## config.mk

```make
export PLATFORM = asap7
export DESIGN_NAME = key_bounce_gen
export DESIGN_NICKNAME = d
export VERILOG_FILES = /design/src/rtl/key_bounce_pkg.sv /design/src/rtl/bounce_lfsr.sv /design/src/rtl/key_bounce_gen.sv
export SDC_FILE = /design/constraint.sdc
export NUM_CORES = 1
export LEC_CHECK = 0
export BUFFER_PORTS_ARGS = -buffer_cell BUFx2_ASAP7_75t_R
export CAP_MARGIN = 20
export CORE_MARGIN = 1.5
export CORE_UTILIZATION = 65
export CORNER = WC
export CTS_CLUSTER_SIZE = 30
export DETAILED_ROUTE_END_ITERATION = 12
export PLACE_DENSITY = 0.87
export SYNTH_ARGS = -nofsm -noshare
export SYNTH_HDL_FRONTEND = slang
export SYNTH_SLANG_ARGS = --single-unit
```

## constraint.sdc

```tcl
# times in ps, capacitances in fF
create_clock -name clk -period 1041 [get_ports clk]
set_clock_uncertainty 10 [all_clocks]
set_input_delay 208.2 -clock clk [delete_from_list [all_inputs] [get_ports clk]]
set_output_delay 208.2 -clock clk [all_outputs]
set_load 1 [all_outputs]
```

## src/rtl/key_bounce_pkg.sv

```systemverilog
// Shared types and constants for the bouncy key-press generator.
// Contents:
//   state_t    sequencer states
//   LFSR_W     LFSR width
//   LFSR_TAPS  Galois feedback mask
//   lfsr_step  one right-shifting Galois LFSR step
package key_bounce_pkg;

    localparam int LFSR_W = 16;
    localparam logic [LFSR_W-1:0] LFSR_TAPS = 16'hB400;

    typedef enum logic [1:0] {
        IDLE        = 2'd0,
        BNC_PRESS   = 2'd1,
        HOLD        = 2'd2,
        BNC_RELEASE = 2'd3
    } state_t;

    function automatic logic [LFSR_W-1:0] lfsr_step(input logic [LFSR_W-1:0] cur);
        return cur[0] ? ((cur >> 1) ^ LFSR_TAPS) : (cur >> 1);
    endfunction

endpackage

```

## src/rtl/bounce_lfsr.sv

```systemverilog
// Free-running seeded Galois LFSR that supplies pseudo-random bounce gaps.
// Ports:
//   clk   in   clock, rising edge
//   rst   in   asynchronous active-high reset, loads the seed
//   lfsr  out  current LFSR state, advances every cycle
module bounce_lfsr
    import key_bounce_pkg::*;
#(
    parameter logic [LFSR_W-1:0] SEED = 16'hACE1
) (
    input  logic              clk,
    input  logic              rst,
    output logic [LFSR_W-1:0] lfsr
);

    // An all-zero Galois LFSR never leaves zero.
    localparam logic [LFSR_W-1:0] SEED_SAFE = (SEED == '0) ? LFSR_W'(1) : SEED;

    always_ff @(posedge clk or posedge rst) begin
        if (rst) begin
            lfsr <= SEED_SAFE;
        end else begin
            lfsr <= lfsr_step(lfsr);
        end
    end

endmodule

```

## src/rtl/key_bounce_gen.sv

```systemverilog
// Bouncy key-press generator. On start it drives key_out through a bouncing
// press, a clean hold and a bouncing release, like a mechanical button.
// Build option: BOUNCE_FIXED_GAP_EN makes every bounce gap gap_mask+1
// cycles. Without it, each gap is (lfsr & gap_mask)+1 cycles.
// Ports:
//   clk         in   clock, rising edge
//   rst         in   asynchronous active-high reset
//   start       in   press request, sampled only when idle
//   hold_len    in   clean pressed cycles (0 behaves as 1)
//   bounce_cnt  in   glitches per edge (0 = clean edge)
//   gap_mask    in   mask applied to the LFSR to form the gap length
//   key_out     out  emulated key, 1 = pressed
//   busy        out  high for the whole press sequence
//   done        out  one-cycle pulse after the sequence ends
//
// state       | meaning
// IDLE        | waiting for start, key released
// BNC_PRESS   | press bounce, glitches around level 1
// HOLD        | key held cleanly at 1
// BNC_RELEASE | release bounce, glitches around level 0
module key_bounce_gen
    import key_bounce_pkg::*;
#(
    parameter int                CNT_W = 16,
    parameter int                BNC_W = 4,
    parameter logic [LFSR_W-1:0] SEED  = 16'hACE1
) (
    input  logic             clk,
    input  logic             rst,
    input  logic             start,
    input  logic [CNT_W-1:0] hold_len,
    input  logic [BNC_W-1:0] bounce_cnt,
    input  logic [CNT_W-1:0] gap_mask,
    output logic             key_out,
    output logic             busy,
    output logic             done
);

    state_t state, state_nxt;

    logic             key_nxt, busy_nxt, done_nxt;
    logic             tgt;
    logic [CNT_W-1:0] tmr, tmr_nxt;
    logic [CNT_W-1:0] hold_q, hold_nxt;
    logic [CNT_W-1:0] mask_q, mask_nxt;
    logic [CNT_W-1:0] mask_sel, gap_raw, gap_val;
    logic [BNC_W-1:0] glc, glc_nxt;
    logic [BNC_W-1:0] bnc_q, bnc_nxt;
    logic [LFSR_W-1:0] lfsr;

    bounce_lfsr #(.SEED(SEED)) u_lfsr (
        .clk  (clk),
        .rst  (rst),
        .lfsr (lfsr)
    );

    function automatic logic [CNT_W-1:0] hold_min(input logic [CNT_W-1:0] h);
        return (h == '0) ? CNT_W'(1) : h;
    endfunction

    // The first gap is computed on the accept edge, before the mask is latched.
    assign mask_sel = (state == IDLE) ? gap_mask : mask_q;

`ifdef BOUNCE_FIXED_GAP_EN
    logic lfsr_unused;
    assign lfsr_unused = ^lfsr;
    assign gap_raw     = mask_sel + CNT_W'(1);
`else
    logic [CNT_W-1:0] lfsr_low;
    assign lfsr_low = CNT_W'(lfsr);
    assign gap_raw  = (lfsr_low & mask_sel) + CNT_W'(1);
`endif

    // An all-ones mask wraps the +1 to zero; a gap is never shorter than 1.
    assign gap_val = (gap_raw == '0) ? CNT_W'(1) : gap_raw;

    // Resting level of the current bounce phase.
    assign tgt = (state == BNC_PRESS);

    always_ff @(posedge clk or posedge rst) begin
        if (rst) begin
            state   <= IDLE;
            key_out <= 1'b0;
            busy    <= 1'b0;
            done    <= 1'b0;
            tmr     <= '0;
            glc     <= '0;
            hold_q  <= '0;
            bnc_q   <= '0;
            mask_q  <= '0;
        end else begin
            state   <= state_nxt;
            key_out <= key_nxt;
            busy    <= busy_nxt;
            done    <= done_nxt;
            tmr     <= tmr_nxt;
            glc     <= glc_nxt;
            hold_q  <= hold_nxt;
            bnc_q   <= bnc_nxt;
            mask_q  <= mask_nxt;
        end
    end

    always_comb begin
        state_nxt = state;
        key_nxt   = key_out;
        busy_nxt  = busy;
        done_nxt  = 1'b0;
        tmr_nxt   = tmr;
        glc_nxt   = glc;
        hold_nxt  = hold_q;
        bnc_nxt   = bnc_q;
        mask_nxt  = mask_q;

        unique case (state)
            IDLE: begin
                if (start) begin
                    hold_nxt = hold_len;
                    bnc_nxt  = bounce_cnt;
                    mask_nxt = gap_mask;
                    busy_nxt = 1'b1;
                    key_nxt  = 1'b1;
                    if (bounce_cnt != '0) begin
                        state_nxt = BNC_PRESS;
                        glc_nxt   = bounce_cnt;
                        tmr_nxt   = gap_val;
                    end else begin
                        state_nxt = HOLD;
                        tmr_nxt   = hold_min(hold_len);
                    end
                end
            end

            BNC_PRESS, BNC_RELEASE: begin
                if (tmr > CNT_W'(1)) begin
                    tmr_nxt = tmr - CNT_W'(1);
                end else if (key_out == tgt) begin
                    // First half of a glitch done: swing away from the resting level.
                    key_nxt = ~tgt;
                    tmr_nxt = gap_val;
                end else if (glc > BNC_W'(1)) begin
                    glc_nxt = glc - BNC_W'(1);
                    key_nxt = tgt;
                    tmr_nxt = gap_val;
                end else if (state == BNC_PRESS) begin
                    state_nxt = HOLD;
                    key_nxt   = 1'b1;
                    glc_nxt   = '0;
                    tmr_nxt   = hold_min(hold_q);
                end else begin
                    state_nxt = IDLE;
                    key_nxt   = 1'b0;
                    busy_nxt  = 1'b0;
                    done_nxt  = 1'b1;
                    glc_nxt   = '0;
                    tmr_nxt   = '0;
                end
            end

            HOLD: begin
                if (tmr > CNT_W'(1)) begin
                    tmr_nxt = tmr - CNT_W'(1);
                end else if (bnc_q != '0) begin
                    state_nxt = BNC_RELEASE;
                    key_nxt   = 1'b0;
                    glc_nxt   = bnc_q;
                    tmr_nxt   = gap_val;
                end else begin
                    state_nxt = IDLE;
                    key_nxt   = 1'b0;
                    busy_nxt  = 1'b0;
                    done_nxt  = 1'b1;
                    tmr_nxt   = '0;
                end
            end

            default: begin
                state_nxt = IDLE;
                key_nxt   = 1'b0;
                busy_nxt  = 1'b0;
            end
        endcase
    end

endmodule

```

* Word-level counts from Yosys, hierarchy flattened
Index checks and enable logic that the tools add are counted.
** Operators by class
- Add/sub/neg operators :: 3
- Magnitude comparators :: 2
- Equality and inequality tests :: 13
- Mux-type cells :: 52
- Bitwise gates (word level) :: 3
- Reduce and logical (&&, ||, !) cells :: 12
** Operator list (count)
- 16-bit 2-to-1 mux :: 13
- 16-bit logical NOT :: 3
- 16-bit case mux with 3 select lines :: 1
- 4-bit 2-to-1 mux :: 7
- 1-bit 2-to-1 mux :: 18
- 16-bit by 1-bit adder with 16-bit output, second input constant :: 1
- 16-bit AND :: 1
- 16-bit by 1-bit > comparator with 1-bit output, second input constant :: 1
- 2-bit 2-to-1 mux :: 8
- 2-bit != test, second input constant :: 8
- 16-bit by 1-bit subtractor with 16-bit output, second input constant :: 1
- 4-bit case mux with 3 select lines :: 1
- 4-bit nonzero test :: 2
- 7-bit AND reduction :: 1
- 1-bit case mux with 3 select lines :: 2
- 2-bit case mux with 3 select lines :: 1
- 6-bit AND reduction :: 1
- 5-bit AND reduction :: 1
- 2-bit equality test, second input constant :: 2
- 4-bit by 1-bit > comparator with 1-bit output, second input constant :: 1
- 3-bit inverter with 4-bit output :: 1
- 4-bit by 1-bit subtractor with 4-bit output, second input constant :: 1
- 3-bit AND reduction :: 1
- 2-bit by 1-bit equality test with 1-bit output, second input constant :: 1
- other kinds (7) :: 7
** Storage, ports and cells
- Bits in registers :: 77
- Input bits :: 39
- Output and inout bits :: 3
- Word-level logic and storage cells :: 95

* Longest topological paths before layout
Gate-level depths: netlist of run 1.
- Depth in word-level cells :: 10
- Gate-level depth with buffers :: 10
- Gate-level depth less buffers :: 7

* By module
Synthesis of run 1 repeated with hierarchy kept, for this count alone.
** Unflattened totals
- Cell total of the unflattened synthesis :: 502
- Area total of the unflattened synthesis :: 70.961 um^2
** By module, submodules not included
- key_bounce_gen :: instances 1, cells each 465, area each 63.583 um^2, sequential area each 23.124 um^2
- bounce_lfsr :: instances 1, cells each 37, area each 7.377 um^2, sequential area each 6.065 um^2

* Least setup slack after synthesis of run 1
No wires, ideal clock.
- Kind :: input to register
- Start :: input port gap_mask[0]
- End :: register tmr[15]
- Library setup time :: 40.0 ps
- Arrival time :: 550.3 ps
- Required time :: 991.0 ps
- Slack :: 440.7 ps
- Cell stages on the path :: 8
- Cells stage by stage :: AND3x1 OAI21x1 OR4x1 BUFx6f OR5x1 XOR2x2 OAI21x1 AOI22x1
** On the way
- Longest elaborated chain between the ends :: 9
** RTL lines
- start: declaration :: line key_bounce_gen.sv:33 : input logic [CNT_W-1:0] gap_mask,
- 16-bit 2-to-1 mux * :: line key_bounce_gen.sv:62 : assign mask_sel = (state == IDLE) ? gap_mask : mask_q;
- 16-bit AND * :: line key_bounce_gen.sv:71 : assign gap_raw = (lfsr_low & mask_sel) + CNT_W'(1);
- 16-bit by 1-bit adder with 16-bit output * :: line key_bounce_gen.sv:71
- 16-bit logical NOT :: line key_bounce_gen.sv:75 : assign gap_val = (gap_raw == '0) ? CNT_W'(1) : gap_raw;
- 16-bit 2-to-1 mux * :: line key_bounce_gen.sv:75
- 16-bit 2-to-1 mux :: line key_bounce_gen.sv:141 : end else if (glc > BNC_W'(1)) begin
- 16-bit 2-to-1 mux :: line key_bounce_gen.sv:137 : end else if (key_out == tgt) begin
- 16-bit 2-to-1 mux :: line key_bounce_gen.sv:135 : if (tmr > CNT_W'(1)) begin
- 16-bit case mux with 3 select lines * :: line key_bounce_gen.sv:115 : unique case (state)
- end signal: assignment :: line key_bounce_gen.sv:96 : tmr <= tmr_nxt;
- end: declaration :: line key_bounce_gen.sv:43 : logic [CNT_W-1:0] tmr, tmr_nxt;
Every way passes the cells marked *; elsewhere a longest branch is shown, timed or not. The select of a mux whose other input is x is not followed.
A chain may end at the register's enable or synchronous reset.

* Final worst setup path of run 1
- Start :: register state[0]
- End :: register tmr[15]
** On the way
- Longest elaborated chain between the ends :: 10
** RTL lines
- start: declaration :: line key_bounce_gen.sv:39 : state_t state, state_nxt;
- start signal: assignment :: line key_bounce_gen.sv:92 : state <= state_nxt;
- 2-bit logical NOT :: line key_bounce_gen.sv:62, key_bounce_gen.sv:115
- 16-bit 2-to-1 mux :: line key_bounce_gen.sv:62
- 16-bit AND :: line key_bounce_gen.sv:71
- 16-bit by 1-bit adder with 16-bit output :: line key_bounce_gen.sv:71
- 16-bit logical NOT :: line key_bounce_gen.sv:75
- 16-bit 2-to-1 mux :: line key_bounce_gen.sv:75
- 16-bit 2-to-1 mux :: line key_bounce_gen.sv:141
- 16-bit 2-to-1 mux :: line key_bounce_gen.sv:137
- 16-bit 2-to-1 mux :: line key_bounce_gen.sv:135
- 16-bit case mux with 3 select lines :: line key_bounce_gen.sv:115
Several ways; a longest one is shown, not always the timed one. The select of a mux whose other input is x is not followed.

==> results of run 1 <==
-- power groups by stage --
stage / Combinational, W / Sequential [W] / Clock, W
2_1_floorplan: 0.0000270 / 0.0000649 / 0
3_3_place_gp: 0.0000306 / 0.0000655 / 0
3_5_place_dp: 0.0000311 / 0.0000658 / 0
4_1_cts: 0.0000312 / 0.0000641 / 0.0000511
5_1_grt: 0.0000330 / 0.0000646 / 0.0000534
6_report: 0.0000316 / 0.0000643 / 0.0000512
-- synthesized netlist by cell type, types with 5 or more instances --
library cell  number  area [um2]
DFFASRHQNx1       77        29.2
OA21x2            47        4.80
NAND2x1           43        3.76
INVx1             38        1.66
AO21x1            36        3.15
AOI21x1           28        3.27
AND3x1            26        2.27
NOR2x1            26        2.27
BUFx2             21        1.53
OAI21x1           18        2.10
OR3x1             15        1.31
OR4x1             14        1.43
AND2x2            13        1.14
AO221x1           13        1.90
XNOR2x2           13        2.08
XOR2x2            12        1.92
AND4x1            10        1.02
BUFx3              5       0.437
BUFx6f             5       0.729
NAND3x1            5       0.802
-- registers in the layout, indices dropped and copies added, names as in the netlist --
| register | cells |
|---|---|
| hold_q | 16 |
| busy | 1 |
| key_out | 1 |
| tmr | 16 |
| glc | 4 |
| state | 2 |
| mask_q | 16 |
| u_lfsr.lfsr | 16 |
| bnc_q | 4 |
| done | 1 |
-- placed cells by master (no fill, tap or decap), types with 3 or more instances in the layout --
cell type	synthesis	final
AOI221x1	4	4
AO21x1	36	36
AND3x1	26	26
BUFx3	5	3
AO221x1	13	13
AND2x2	13	13
OR4x1	14	14
BUFx2	21	51
TIEHIx1	1	77
AND5x1	3	3
AND4x1	10	10
AO32x1	4	4
BUFx10	0	5
XNOR2x2	13	13
NAND2x1	43	43
OAI21x1	18	18
XOR2x2	12	12
OR3x1	15	15
DFFASRHQNx1	77	77
OA21x2	47	47
INVx1	38	37
AOI21x1	28	28
NOR2x1	26	26
NAND3x1	5	5
OR5x1	3	3
-- final timing paths --
path                                    to  slack [ps]  depth (start not counted)             from
min in group asynchronous           tmr[7]         130                          2              rst
max                                tmr[15]         349                          8         state[0]
max in group asynchronous  u_lfsr.lfsr[13]         653                          3              rst
min                         u_lfsr.lfsr[9]          57                          1  u_lfsr.lfsr[10]
min reg2reg                 u_lfsr.lfsr[9]          57                          1  u_lfsr.lfsr[10]
max reg2reg                        tmr[15]         349                          8         state[0]
-- through the flow --
step	instance area (um2)	power [W]	hold WS, ps
2_1_floorplan	74.9	0.0000918	62.3
3_3_place_gp	77.3	0.0000961	64.2
3_5_place_dp	77.3	0.0000968	65.1
4_1_cts	79.4	0.000146	58.9
5_1_grt	79.4	0.000151	60.4
6_report	79.4	0.000147	57.2
-- metal layers --
metal | vias up | track usage [%] | part of all wire, %
M2 | 2864 | 22.6 | 33
M1 | 1872 | - | -
M5 | 0 | 3.10 | 3.5
M7 | - | 0 | 0
M3 | 406 | 20.6 | 51
M6 | 0 | 0 | 0
M4 | 50 | 2.01 | 12
-- layout make-up --
class / instances / area [um2]
Sequential cell: 77 / 29.2
Tie cell: 77 / 3.37
Inverter: 38 / 1.69
Timing Repair Buffer: 46 / 3.44
Fill cell: 525 / 28.1
Tap cell: 76 / 2.22
Clock buffer: 16 / 2.03
Multi-Input combinational cell: 348 / 37.4
-- cells by family after synthesis --
kind of cell / Yosys count / share of synthesized area [%]
flip-flops: 77 / 40.8
AO/OA/AOI/OAI: 159 / 25.0
other: 1 / 0.0611
XOR/XNOR: 27 / 6.09
buffers and inverters: 71 / 6.83
AND/OR/NAND/NOR: 162 / 21.3
==> impl_metrics.py, run 1 <==
metrics = {
    "finish": {
        "fin_nets": 636,
        "layout.cells.non_filler": 678,
        "area.growth.synth_to_final_pct": 10.9,
        "fin_util_pct": 73.8,
        "diodes": 0,
        "drive_gt1_share_pct": 25.6,
    },
    "power": {
        "pwr-share-comb_pct": 21.5,
        "cell_internal_pwr_w": 0.000102,
        "p_sw_share_pct": 30.3,
        "pwr-share-seq_pct": 43.7,
        "switchingPower_w": 0.0000445,
        "leakagePower_nw": 819,
        "power_density_nw_per_um2": 1850,
        "peakVddDrop_v": 0.00145,
        "clkPwrFrac_pct": 34.8,
    },
    "routing": {
        "drcViolationCount": 0,
        "drtPass1Iterations": 4,
        "drtIter0Drc": 141,
        "drt-m2-wl_um": 488,
        "num_vias": 5192,
        "drt-total-wl_um": 1460,
        "drtAntennaViolNets": 0,
        "wl_m4_um": 171,
        "route.m3.wl_um": 750,
        "via_per_inst": 7.66,
        "wl_per_cell_um": 2.16,
    },
    "grt": {
        "grt_max_degree": 66,
        "grt-ovfl-total": 0,
        "grt_pass1_wl_um": 2340,
        "grt_usage_pct": 9.90,
        "grt_pass1_vias": 4754,
    },
    "clock_tree": {
        "postCtsSetupBuffers": 0,
        "cts-resized-gates": 0,
        "clock_latency_ps": 101,
        "clockBufferDepth": 2,
        "htree_levels": 3,
        "cts.clk_slew.worst_paths_ps": 60,
        "ctsHoldBuffers": 0,
        "cts_buffers": 9,
        "cts_tree": "built",
        "cts.sinks": 77,
        "root_buffer": "BUFx2",
    },
    "timing": {
        "rsz0062_at_grt": "false",
        "worst_slack_ps": 349,
        "tns_ps": 0,
        "finalSetupViolCount": 0,
        "worstMarginPinSlew_ps": 230,
        "final-max-slew-violation-count": 0,
        "max_slew_margin_pct": 28.1,
        "fmax_mhz": 1450,
        "final-hold-violation-count": 0,
        "post-route-period-util_pct": 66.5,
        "fin_crit_ps": 692,
    },
    "synthesis": {
        "ys_async_sr_fraction_pct": 100,
        "postSynthCellCount": 497,
        "seq_area_frac_synth_pct": 40.8,
        "ys_ff_latch": 77,
        "synth.distinct_cells": 35,
        "synth_area_um2": 71.5,
        "yosysWarnings": 1,
        "ys.flop_type": "DFFASRHQNx1",
        "synth.avg_cell_area_um2": 0.144,
    },
    "critical_path": {
        "start_kind": "flip-flop",
        "endpoint_kind": "flip-flop",
        "cp_cell_sequence": "BUFx3 -> AND3x1 -> OAI21x1 -> OR4x1 -> OR5x1 -> XOR2x2 -> OAI21x1 -> AOI22x1",
        "required_ps": 1097,
        "cp.arrival_ps": 747,
        "cp_slowest_cell": "OR4x1",
        "crit_family": "simple AND/OR/NAND/NOR gates",
        "crit_top_cell": "OAI21x1",
        "cp_slowest_stage_delay_ps": 109,
        "crit_type": "reg -> reg",
        "crit_fanout": 45,
        "worst-path-buf-inv": 1,
    },
    "status": {
        "status": "completed",
    },
    "job": {
        "drv_cap": 0,
    },
    "die": {
        "dieArea_um2": 182,
        "die_x_um": 13.5,
        "start_util_pct": 66.6,
        "die_h_um": 13.5,
        "core_area_um2": 107,
        "placementRows": 38,
        "ios": 42,
    },
    "hold_path": {
        "hold_path_class": "reg -> reg",
    },
    "place": {
        "io_buffers": 41,
        "gp_congestion": 0.594,
        "placed_cells": 662,
        "hpwl_um": 1050,
        "dp_slack_ps": 370,
    },
}
No activity file was read; power rests on OpenSTA's default activity.
==> run 2, diff against run 1 <==
--- a/config.mk
+++ b/config.mk
@@ -8,11 +8,11 @@
 export BUFFER_PORTS_ARGS = -buffer_cell BUFx2_ASAP7_75t_R
 export CAP_MARGIN = 20
 export CORE_MARGIN = 1.5
-export CORE_UTILIZATION = 65
+export CORE_UTILIZATION = 55
 export CORNER = WC
 export CTS_CLUSTER_SIZE = 30
 export DETAILED_ROUTE_END_ITERATION = 12
-export PLACE_DENSITY = 0.87
+export PLACE_DENSITY = 0.79
 export SYNTH_ARGS = -nofsm -noshare
 export SYNTH_HDL_FRONTEND = slang
 export SYNTH_SLANG_ARGS = --single-unit
==> constraint.sdc (replaced) <==
# times in ps, capacitances in fF
create_clock -name clk -period 600 [get_ports clk]
set_clock_uncertainty 10 [all_clocks]
set_input_delay 120 -clock clk [delete_from_list [all_inputs] [get_ports clk]]
set_output_delay 120 -clock clk [all_outputs]
set_load 1 [all_outputs]
==> run 2 against run 1 <==
Clock power increased by 49%. Utilization decreased by 9.6 points. Final cell count increased by 3.4%. Setup slack got worse by 330 ps. Register-to-register slack got worse by 330 ps. Die area increased by 14%. Total power increased by 66%.
==> impl_metrics.py, run 2 (same netlist as run 1, synthesis figures left out) <==
metrics = {
    "finish": {
        "drive_gt1_share_pct": 27.6,
        "diodes": 0,
        "num-fill-cells": 639,
        "fin_util_pct": 64.2,
        "layout.cells.non_filler": 701,
        "seqCellArea_um2": 29.2,
        "area.growth.synth_to_final_pct": 12.7,
        "multiInputGateArea_um2": 37.4,
        "final_cell_mix": "DFFASRHQNx1 (77), TIEHIx1 (77), BUFx2 (59)",
        "fin_nets": 653,
    },
    "critical_path": {
        "endpoint_kind": "flip-flop",
        "crit_fanout": 30,
        "crit_type": "reg -> reg",
        "cp.arrival_ps": 637,
        "start_kind": "flip-flop",
        "required_ps": 656,
    },
    "power": {
        "leakagePower_nw": 854,
        "power_density_nw_per_um2": 3020,
        "peakVddDrop_v": 0.00120,
    },
    "timing": {
        "final-hold-violation-count": 0,
        "post-route-period-util_pct": 96.9,
        "final-max-slew-violation-count": 0,
        "fmax_mhz": 1720,
        "finalSetupViolCount": 0,
        "rsz0062_at_grt": "false",
        "fin_crit_ps": 581,
        "tns_ps": 0,
        "hold_ws_ps": 47.1,
        "max_slew_margin_pct": 32.4,
        "worstMarginPinSlew_ps": 216,
    },
    "status": {
        "status": "completed",
    },
    "hold_path": {
        "hold_path_class": "in -> reg",
    },
    "routing": {
        "drtIter0Drc": 186,
        "drtAntennaViolNets": 0,
        "drcViolationCount": 0,
        "wl_per_cell_um": 2.10,
        "drt-total-wl_um": 1470,
        "num_vias": 5202,
        "via_per_inst": 7.42,
        "drtPass1Iterations": 4,
    },
    "grt": {
        "grt_usage_pct": 8.74,
        "grt_pass1_wl_um": 2370,
        "grt_max_degree": 44,
        "grt-ovfl-total": 0,
        "grt_pass1_vias": 4771,
    },
    "clock_tree": {
        "cts_tree": "built",
        "ctsHoldBuffers": 0,
        "cts.sinks": 77,
        "root_buffer": "BUFx4",
        "cts.clk_slew.worst_paths_ps": 38,
        "clock_latency_ps": 94,
        "cts_buffers": 9,
        "postCtsSetupBuffers": 0,
        "cts-resized-gates": 0,
        "clockBufferDepth": 2,
        "htree_levels": 3,
    },
    "die": {
        "core_area_um2": 126,
        "ios": 42,
        "die_h_um": 14.4,
        "dieArea_um2": 208,
        "placementRows": 41,
        "die_x_um": 14.4,
        "start_util_pct": 57.0,
    },
    "place": {
        "io_buffers": 41,
        "hpwl_um": 1110,
        "gp_congestion": 0.572,
        "placed_cells": 685,
    },
    "job": {
        "drv_cap": 0,
    },
}
run 2: worst paths after layout:
path                                     start              to  slack, ps  cells after the start
worst max-delay path                  state[1]         tmr[14]         19                      8
worst min-delay path               gap_mask[5]       mask_q[5]         47                      2
worst max register to register        state[1]         tmr[14]         19                      8
worst min register to register  u_lfsr.lfsr[2]  u_lfsr.lfsr[1]         59                      1
max in group asynchronous                  rst          glc[3]        350                      3
min in group asynchronous                  rst      hold_q[10]         49                      2
run 2: where the power goes:
part           switching (W)  internal, W  total [W]
Clock              0.0000411    0.0000351  0.0000762
Sequential         0.0000109    0.0000993   0.000110
Combinational      0.0000253    0.0000311  0.0000570
Total              0.0000773     0.000165   0.000244
run 2: area by class of cell:
class	instances	area share [%]
clock buffer	13	1.79
sequential	77	36.2
tap	82	2.97
tie	77	4.18
timing repair buffer	63	6.09
inverter	38	2.10
clock inverter	3	0.271
multi-input combinational	348	46.4
run 2: through the flow:
stage	total power (W)	worst slack (ps)	cell area [um2]
floorplan	0.000158	56.7	74.9
global placement	0.000168	33.6	79.0
detailed placement	0.000169	23.3	79.0
CTS	0.000243	19.4	80.6
global route	0.000252	3.12	80.6
finish	0.000244	18.9	80.6
run 2: metal layers:
metal | GRT usage (%) | vias up | wire length, um
M6 | 0 | 0 | 0
M7 | 0 | - | 0
M3 | 17.5 | 388 | 738
M1 | - | 1906 | -
M5 | 2.70 | 0 | 39
M2 | 20.5 | 2869 | 529
M4 | 2.08 | 39 | 162
run 2: critical path: stages, from the launching register on:
cell and delay (ps):
DFFASRHQNx1 98, BUFx6f 56, AND3x1 49, OAI21x1 23, OR4x1 109, OR4x1 75, XOR2x2 55, AO221x1 37
AO32x1 39
==> run 3, diff against run 2 <==
--- a/config.mk
+++ b/config.mk
@@ -15,4 +15,6 @@
 export PLACE_DENSITY = 0.79
 export SYNTH_ARGS = -nofsm -noshare
 export SYNTH_HDL_FRONTEND = slang
+export SYNTH_HIERARCHICAL = 1
+export SYNTH_MINIMUM_KEEP_SIZE = 0
 export SYNTH_SLANG_ARGS = --single-unit
==> run 3 against run 2 <==
Via count rose by 1.2%. Global-route usage barely moved. Register-to-register slack improved by 13 ps. Sequential cell count did not move. Die area fell by 0.65%. Total power rose by 120%. Final cell count rose by 0.43%. Sequential power rose by 81%. Critical endpoint unchanged.
==> impl_metrics.py, run 3 <==
metrics = {
    "finish": {
        "area.growth.synth_to_final_pct": 13.4,
        "fin_nets": 657,
        "diodes": 0,
        "drive_gt1_share_pct": 34.7,
        "num-fill-cells": 662,
        "layout.cells.non_filler": 704,
        "seqCellArea_um2": 29.2,
        "final_cell_mix": "DFFASRHQNx1 (77), TIEHIx1 (77), OA21x2 (68)",
        "multiInputGateArea_um2": 36.7,
    },
    "synthesis": {
        "ys.flop_type": "DFFASRHQNx1",
        "synthTopCellsByArea": "DFFASRHQNx1 (41%), OA21x2 (9.8%), INVx1 (4.0%)",
        "synth-compound-area-share_pct": 24.7,
        "synth.distinct_cells": 35,
        "synth.avg_cell_area_um2": 0.141,
        "yosysTopAreaCell": "DFFASRHQNx1",
        "synth_comb_area_leader": "compound AO/OA/AOI/OAI gates",
        "synth_area_um2": 71.0,
        "ys_async_sr_fraction_pct": 100,
        "yosysMostFrequentCell": "DFFASRHQNx1",
        "yosys.area.top_type_share_pct": 41.1,
        "yosysWarnings": 33,
        "synth_commonest_cells": "DFFASRHQNx1 (77), OA21x2 (68), INVx1 (65)",
        "seq_area_frac_synth_pct": 41.1,
        "synth_fa_ha_area_share_pct": 0,
        "ys_ff_latch": 77,
        "synth_xor_area_share_pct": 6.43,
        "synth-simple-area-share_pct": 20.5,
        "postSynthCellCount": 502,
    },
    "routing": {
        "drt-total-wl_um": 1480,
        "num_vias": 5266,
        "drtPass1Iterations": 4,
        "wl_per_cell_um": 2.10,
        "drtIter0Drc": 206,
        "via_per_inst": 7.48,
        "drtAntennaViolNets": 0,
        "drcViolationCount": 0,
    },
    "critical_path": {
        "start_kind": "flip-flop",
        "crit_fanout": 26,
        "required_ps": 658,
        "crit_type": "reg -> reg",
        "endpoint_kind": "flip-flop",
        "cp.arrival_ps": 626,
        "rrSetupSlack_ps": 32,
    },
    "timing": {
        "final-hold-violation-count": 0,
        "finalSetupViolCount": 0,
        "worstMarginPinSlew_ps": 246,
        "max_slew_margin_pct": 23.0,
        "tns_ps": 0,
        "fin_crit_ps": 568,
        "post-route-period-util_pct": 94.7,
        "rsz0062_at_grt": "false",
        "final-max-slew-violation-count": 0,
        "hold_ws_ps": 45.1,
        "fmax_mhz": 1760,
    },
    "die": {
        "dieArea_um2": 206,
        "ios": 42,
        "core_area_um2": 126,
        "die_h_um": 14.4,
        "placementRows": 41,
        "start_util_pct": 56.5,
        "die_x_um": 14.4,
    },
    "status": {
        "status": "completed",
    },
    "grt": {
        "grt_pass1_wl_um": 2350,
        "grt_max_degree": 44,
        "grt-ovfl-total": 0,
        "grt_pass1_vias": 4846,
        "grt_usage_pct": 8.73,
    },
    "power": {
        "peakVddDrop_v": 0.00307,
        "leakagePower_nw": 793,
        "power_density_nw_per_um2": 6770,
    },
    "place": {
        "placed_cells": 689,
        "io_buffers": 41,
        "gp_congestion": 0.586,
        "hpwl_um": 1100,
    },
    "clock_tree": {
        "clock_latency_ps": 96,
        "postCtsSetupBuffers": 0,
        "ctsHoldBuffers": 0,
        "cts-resized-gates": 0,
        "root_buffer": "BUFx4",
        "cts_buffers": 9,
        "clockBufferDepth": 2,
        "htree_levels": 3,
        "cts.clk_slew.worst_paths_ps": 38,
        "cts_tree": "built",
        "cts.sinks": 77,
    },
    "hold_path": {
        "hold_path_class": "in -> reg",
    },
    "job": {
        "drv_cap": 0,
    },
}
run 3: cell types whose count changed after synthesis, sizes merged, moves of 7 or more:
cell,delta
OR2,+23
BUF,-7
OR3,-12
OR4,-9
OAI21,-17
NOR2,-16
AND4,+20
AOI21,-10
NAND2,-13
AO21,-14
OA21,+21
INV,+27
AND5,+9
AND2,-8
run 3: power breakdown:
group          switching [W]  leakage [nW]  internal [W]
clock              0.0000428          29.3     0.0000349
sequential         0.0000338           182      0.000165
combinational       0.000124           581      0.000144
run 3: cells by family (layout without fill, tap and decap cells):
family | after synthesis | count (layout)
AOI/OAI and AO/OA | 151 | 151
xor gates and xnor gates | 28 | 28
buffers and inverters | 91 | 136
DFF | 77 | 77
other | 2 | 77
and+or+nand+nor | 153 | 153
run 3: final timing paths:
check | endpoint | cells past startpoint | from
setup reg to reg | tmr[14] | 7 | state[0]
hold reg to reg | u_lfsr/lfsr[7] | 1 | u_lfsr/lfsr[8]
setup / recovery | tmr[14] | 7 | state[0]
min in group asynchronous | mask_q[10] | 2 | rst
max in group asynchronous | tmr[2] | 3 | rst
hold / removal | mask_q[11] | 2 | gap_mask[11]
run 3: critical path: stages (launching register included):
cell	delay, ps
DFFASRHQNx1	116
BUFx5	78
AND4x1	67
AO31x2	56
AND5x2	71
AND5x1	73
XOR2x1	35
OA21x2	33
run 3: through the flow:
| step | cell area [um2] | power (W) | worst slack [ps] | util (%) |
|---|---|---|---|---|
| 3_5_place_dp | 78.8 | 0.000467 | 38.4 | 62.8 |
| 4_1_cts | 80.5 | 0.000544 | 32.2 | 64.1 |
| 3_3_place_gp | 78.8 | 0.000463 | 47.8 | 62.8 |
| 5_1_grt | 80.5 | 0.000566 | 19.5 | 64.1 |
| 6_report | 80.5 | 0.000545 | 31.6 | 64.1 |
| 2_1_floorplan | 74.2 | 0.000438 | 76.6 | - |
run 3: area by class of cell:
type,instances,area share [%]
multi-input combinational,332,45.6
inverter,65,3.57
tap,82,2.97
timing repair buffer,56,5.33
sequential,77,36.3
clock buffer,11,1.65
clock inverter,4,0.453
tie,77,4.18
run 3: routing by layer:
metal / global-route usage (%) / wire [um] / vias to the layer above / share of wire, %
M1: - / - / 1935 / -
M2: 19.1 / 509 / 2905 / 35
M3: 18.4 / 764 / 385 / 52
M4: 2.56 / 160 / 39 / 11
M5: 2.56 / 41 / 2 / 2.8
M6: 0 / 0 / 0 / 0
M7: 0 / 0 / - / 0
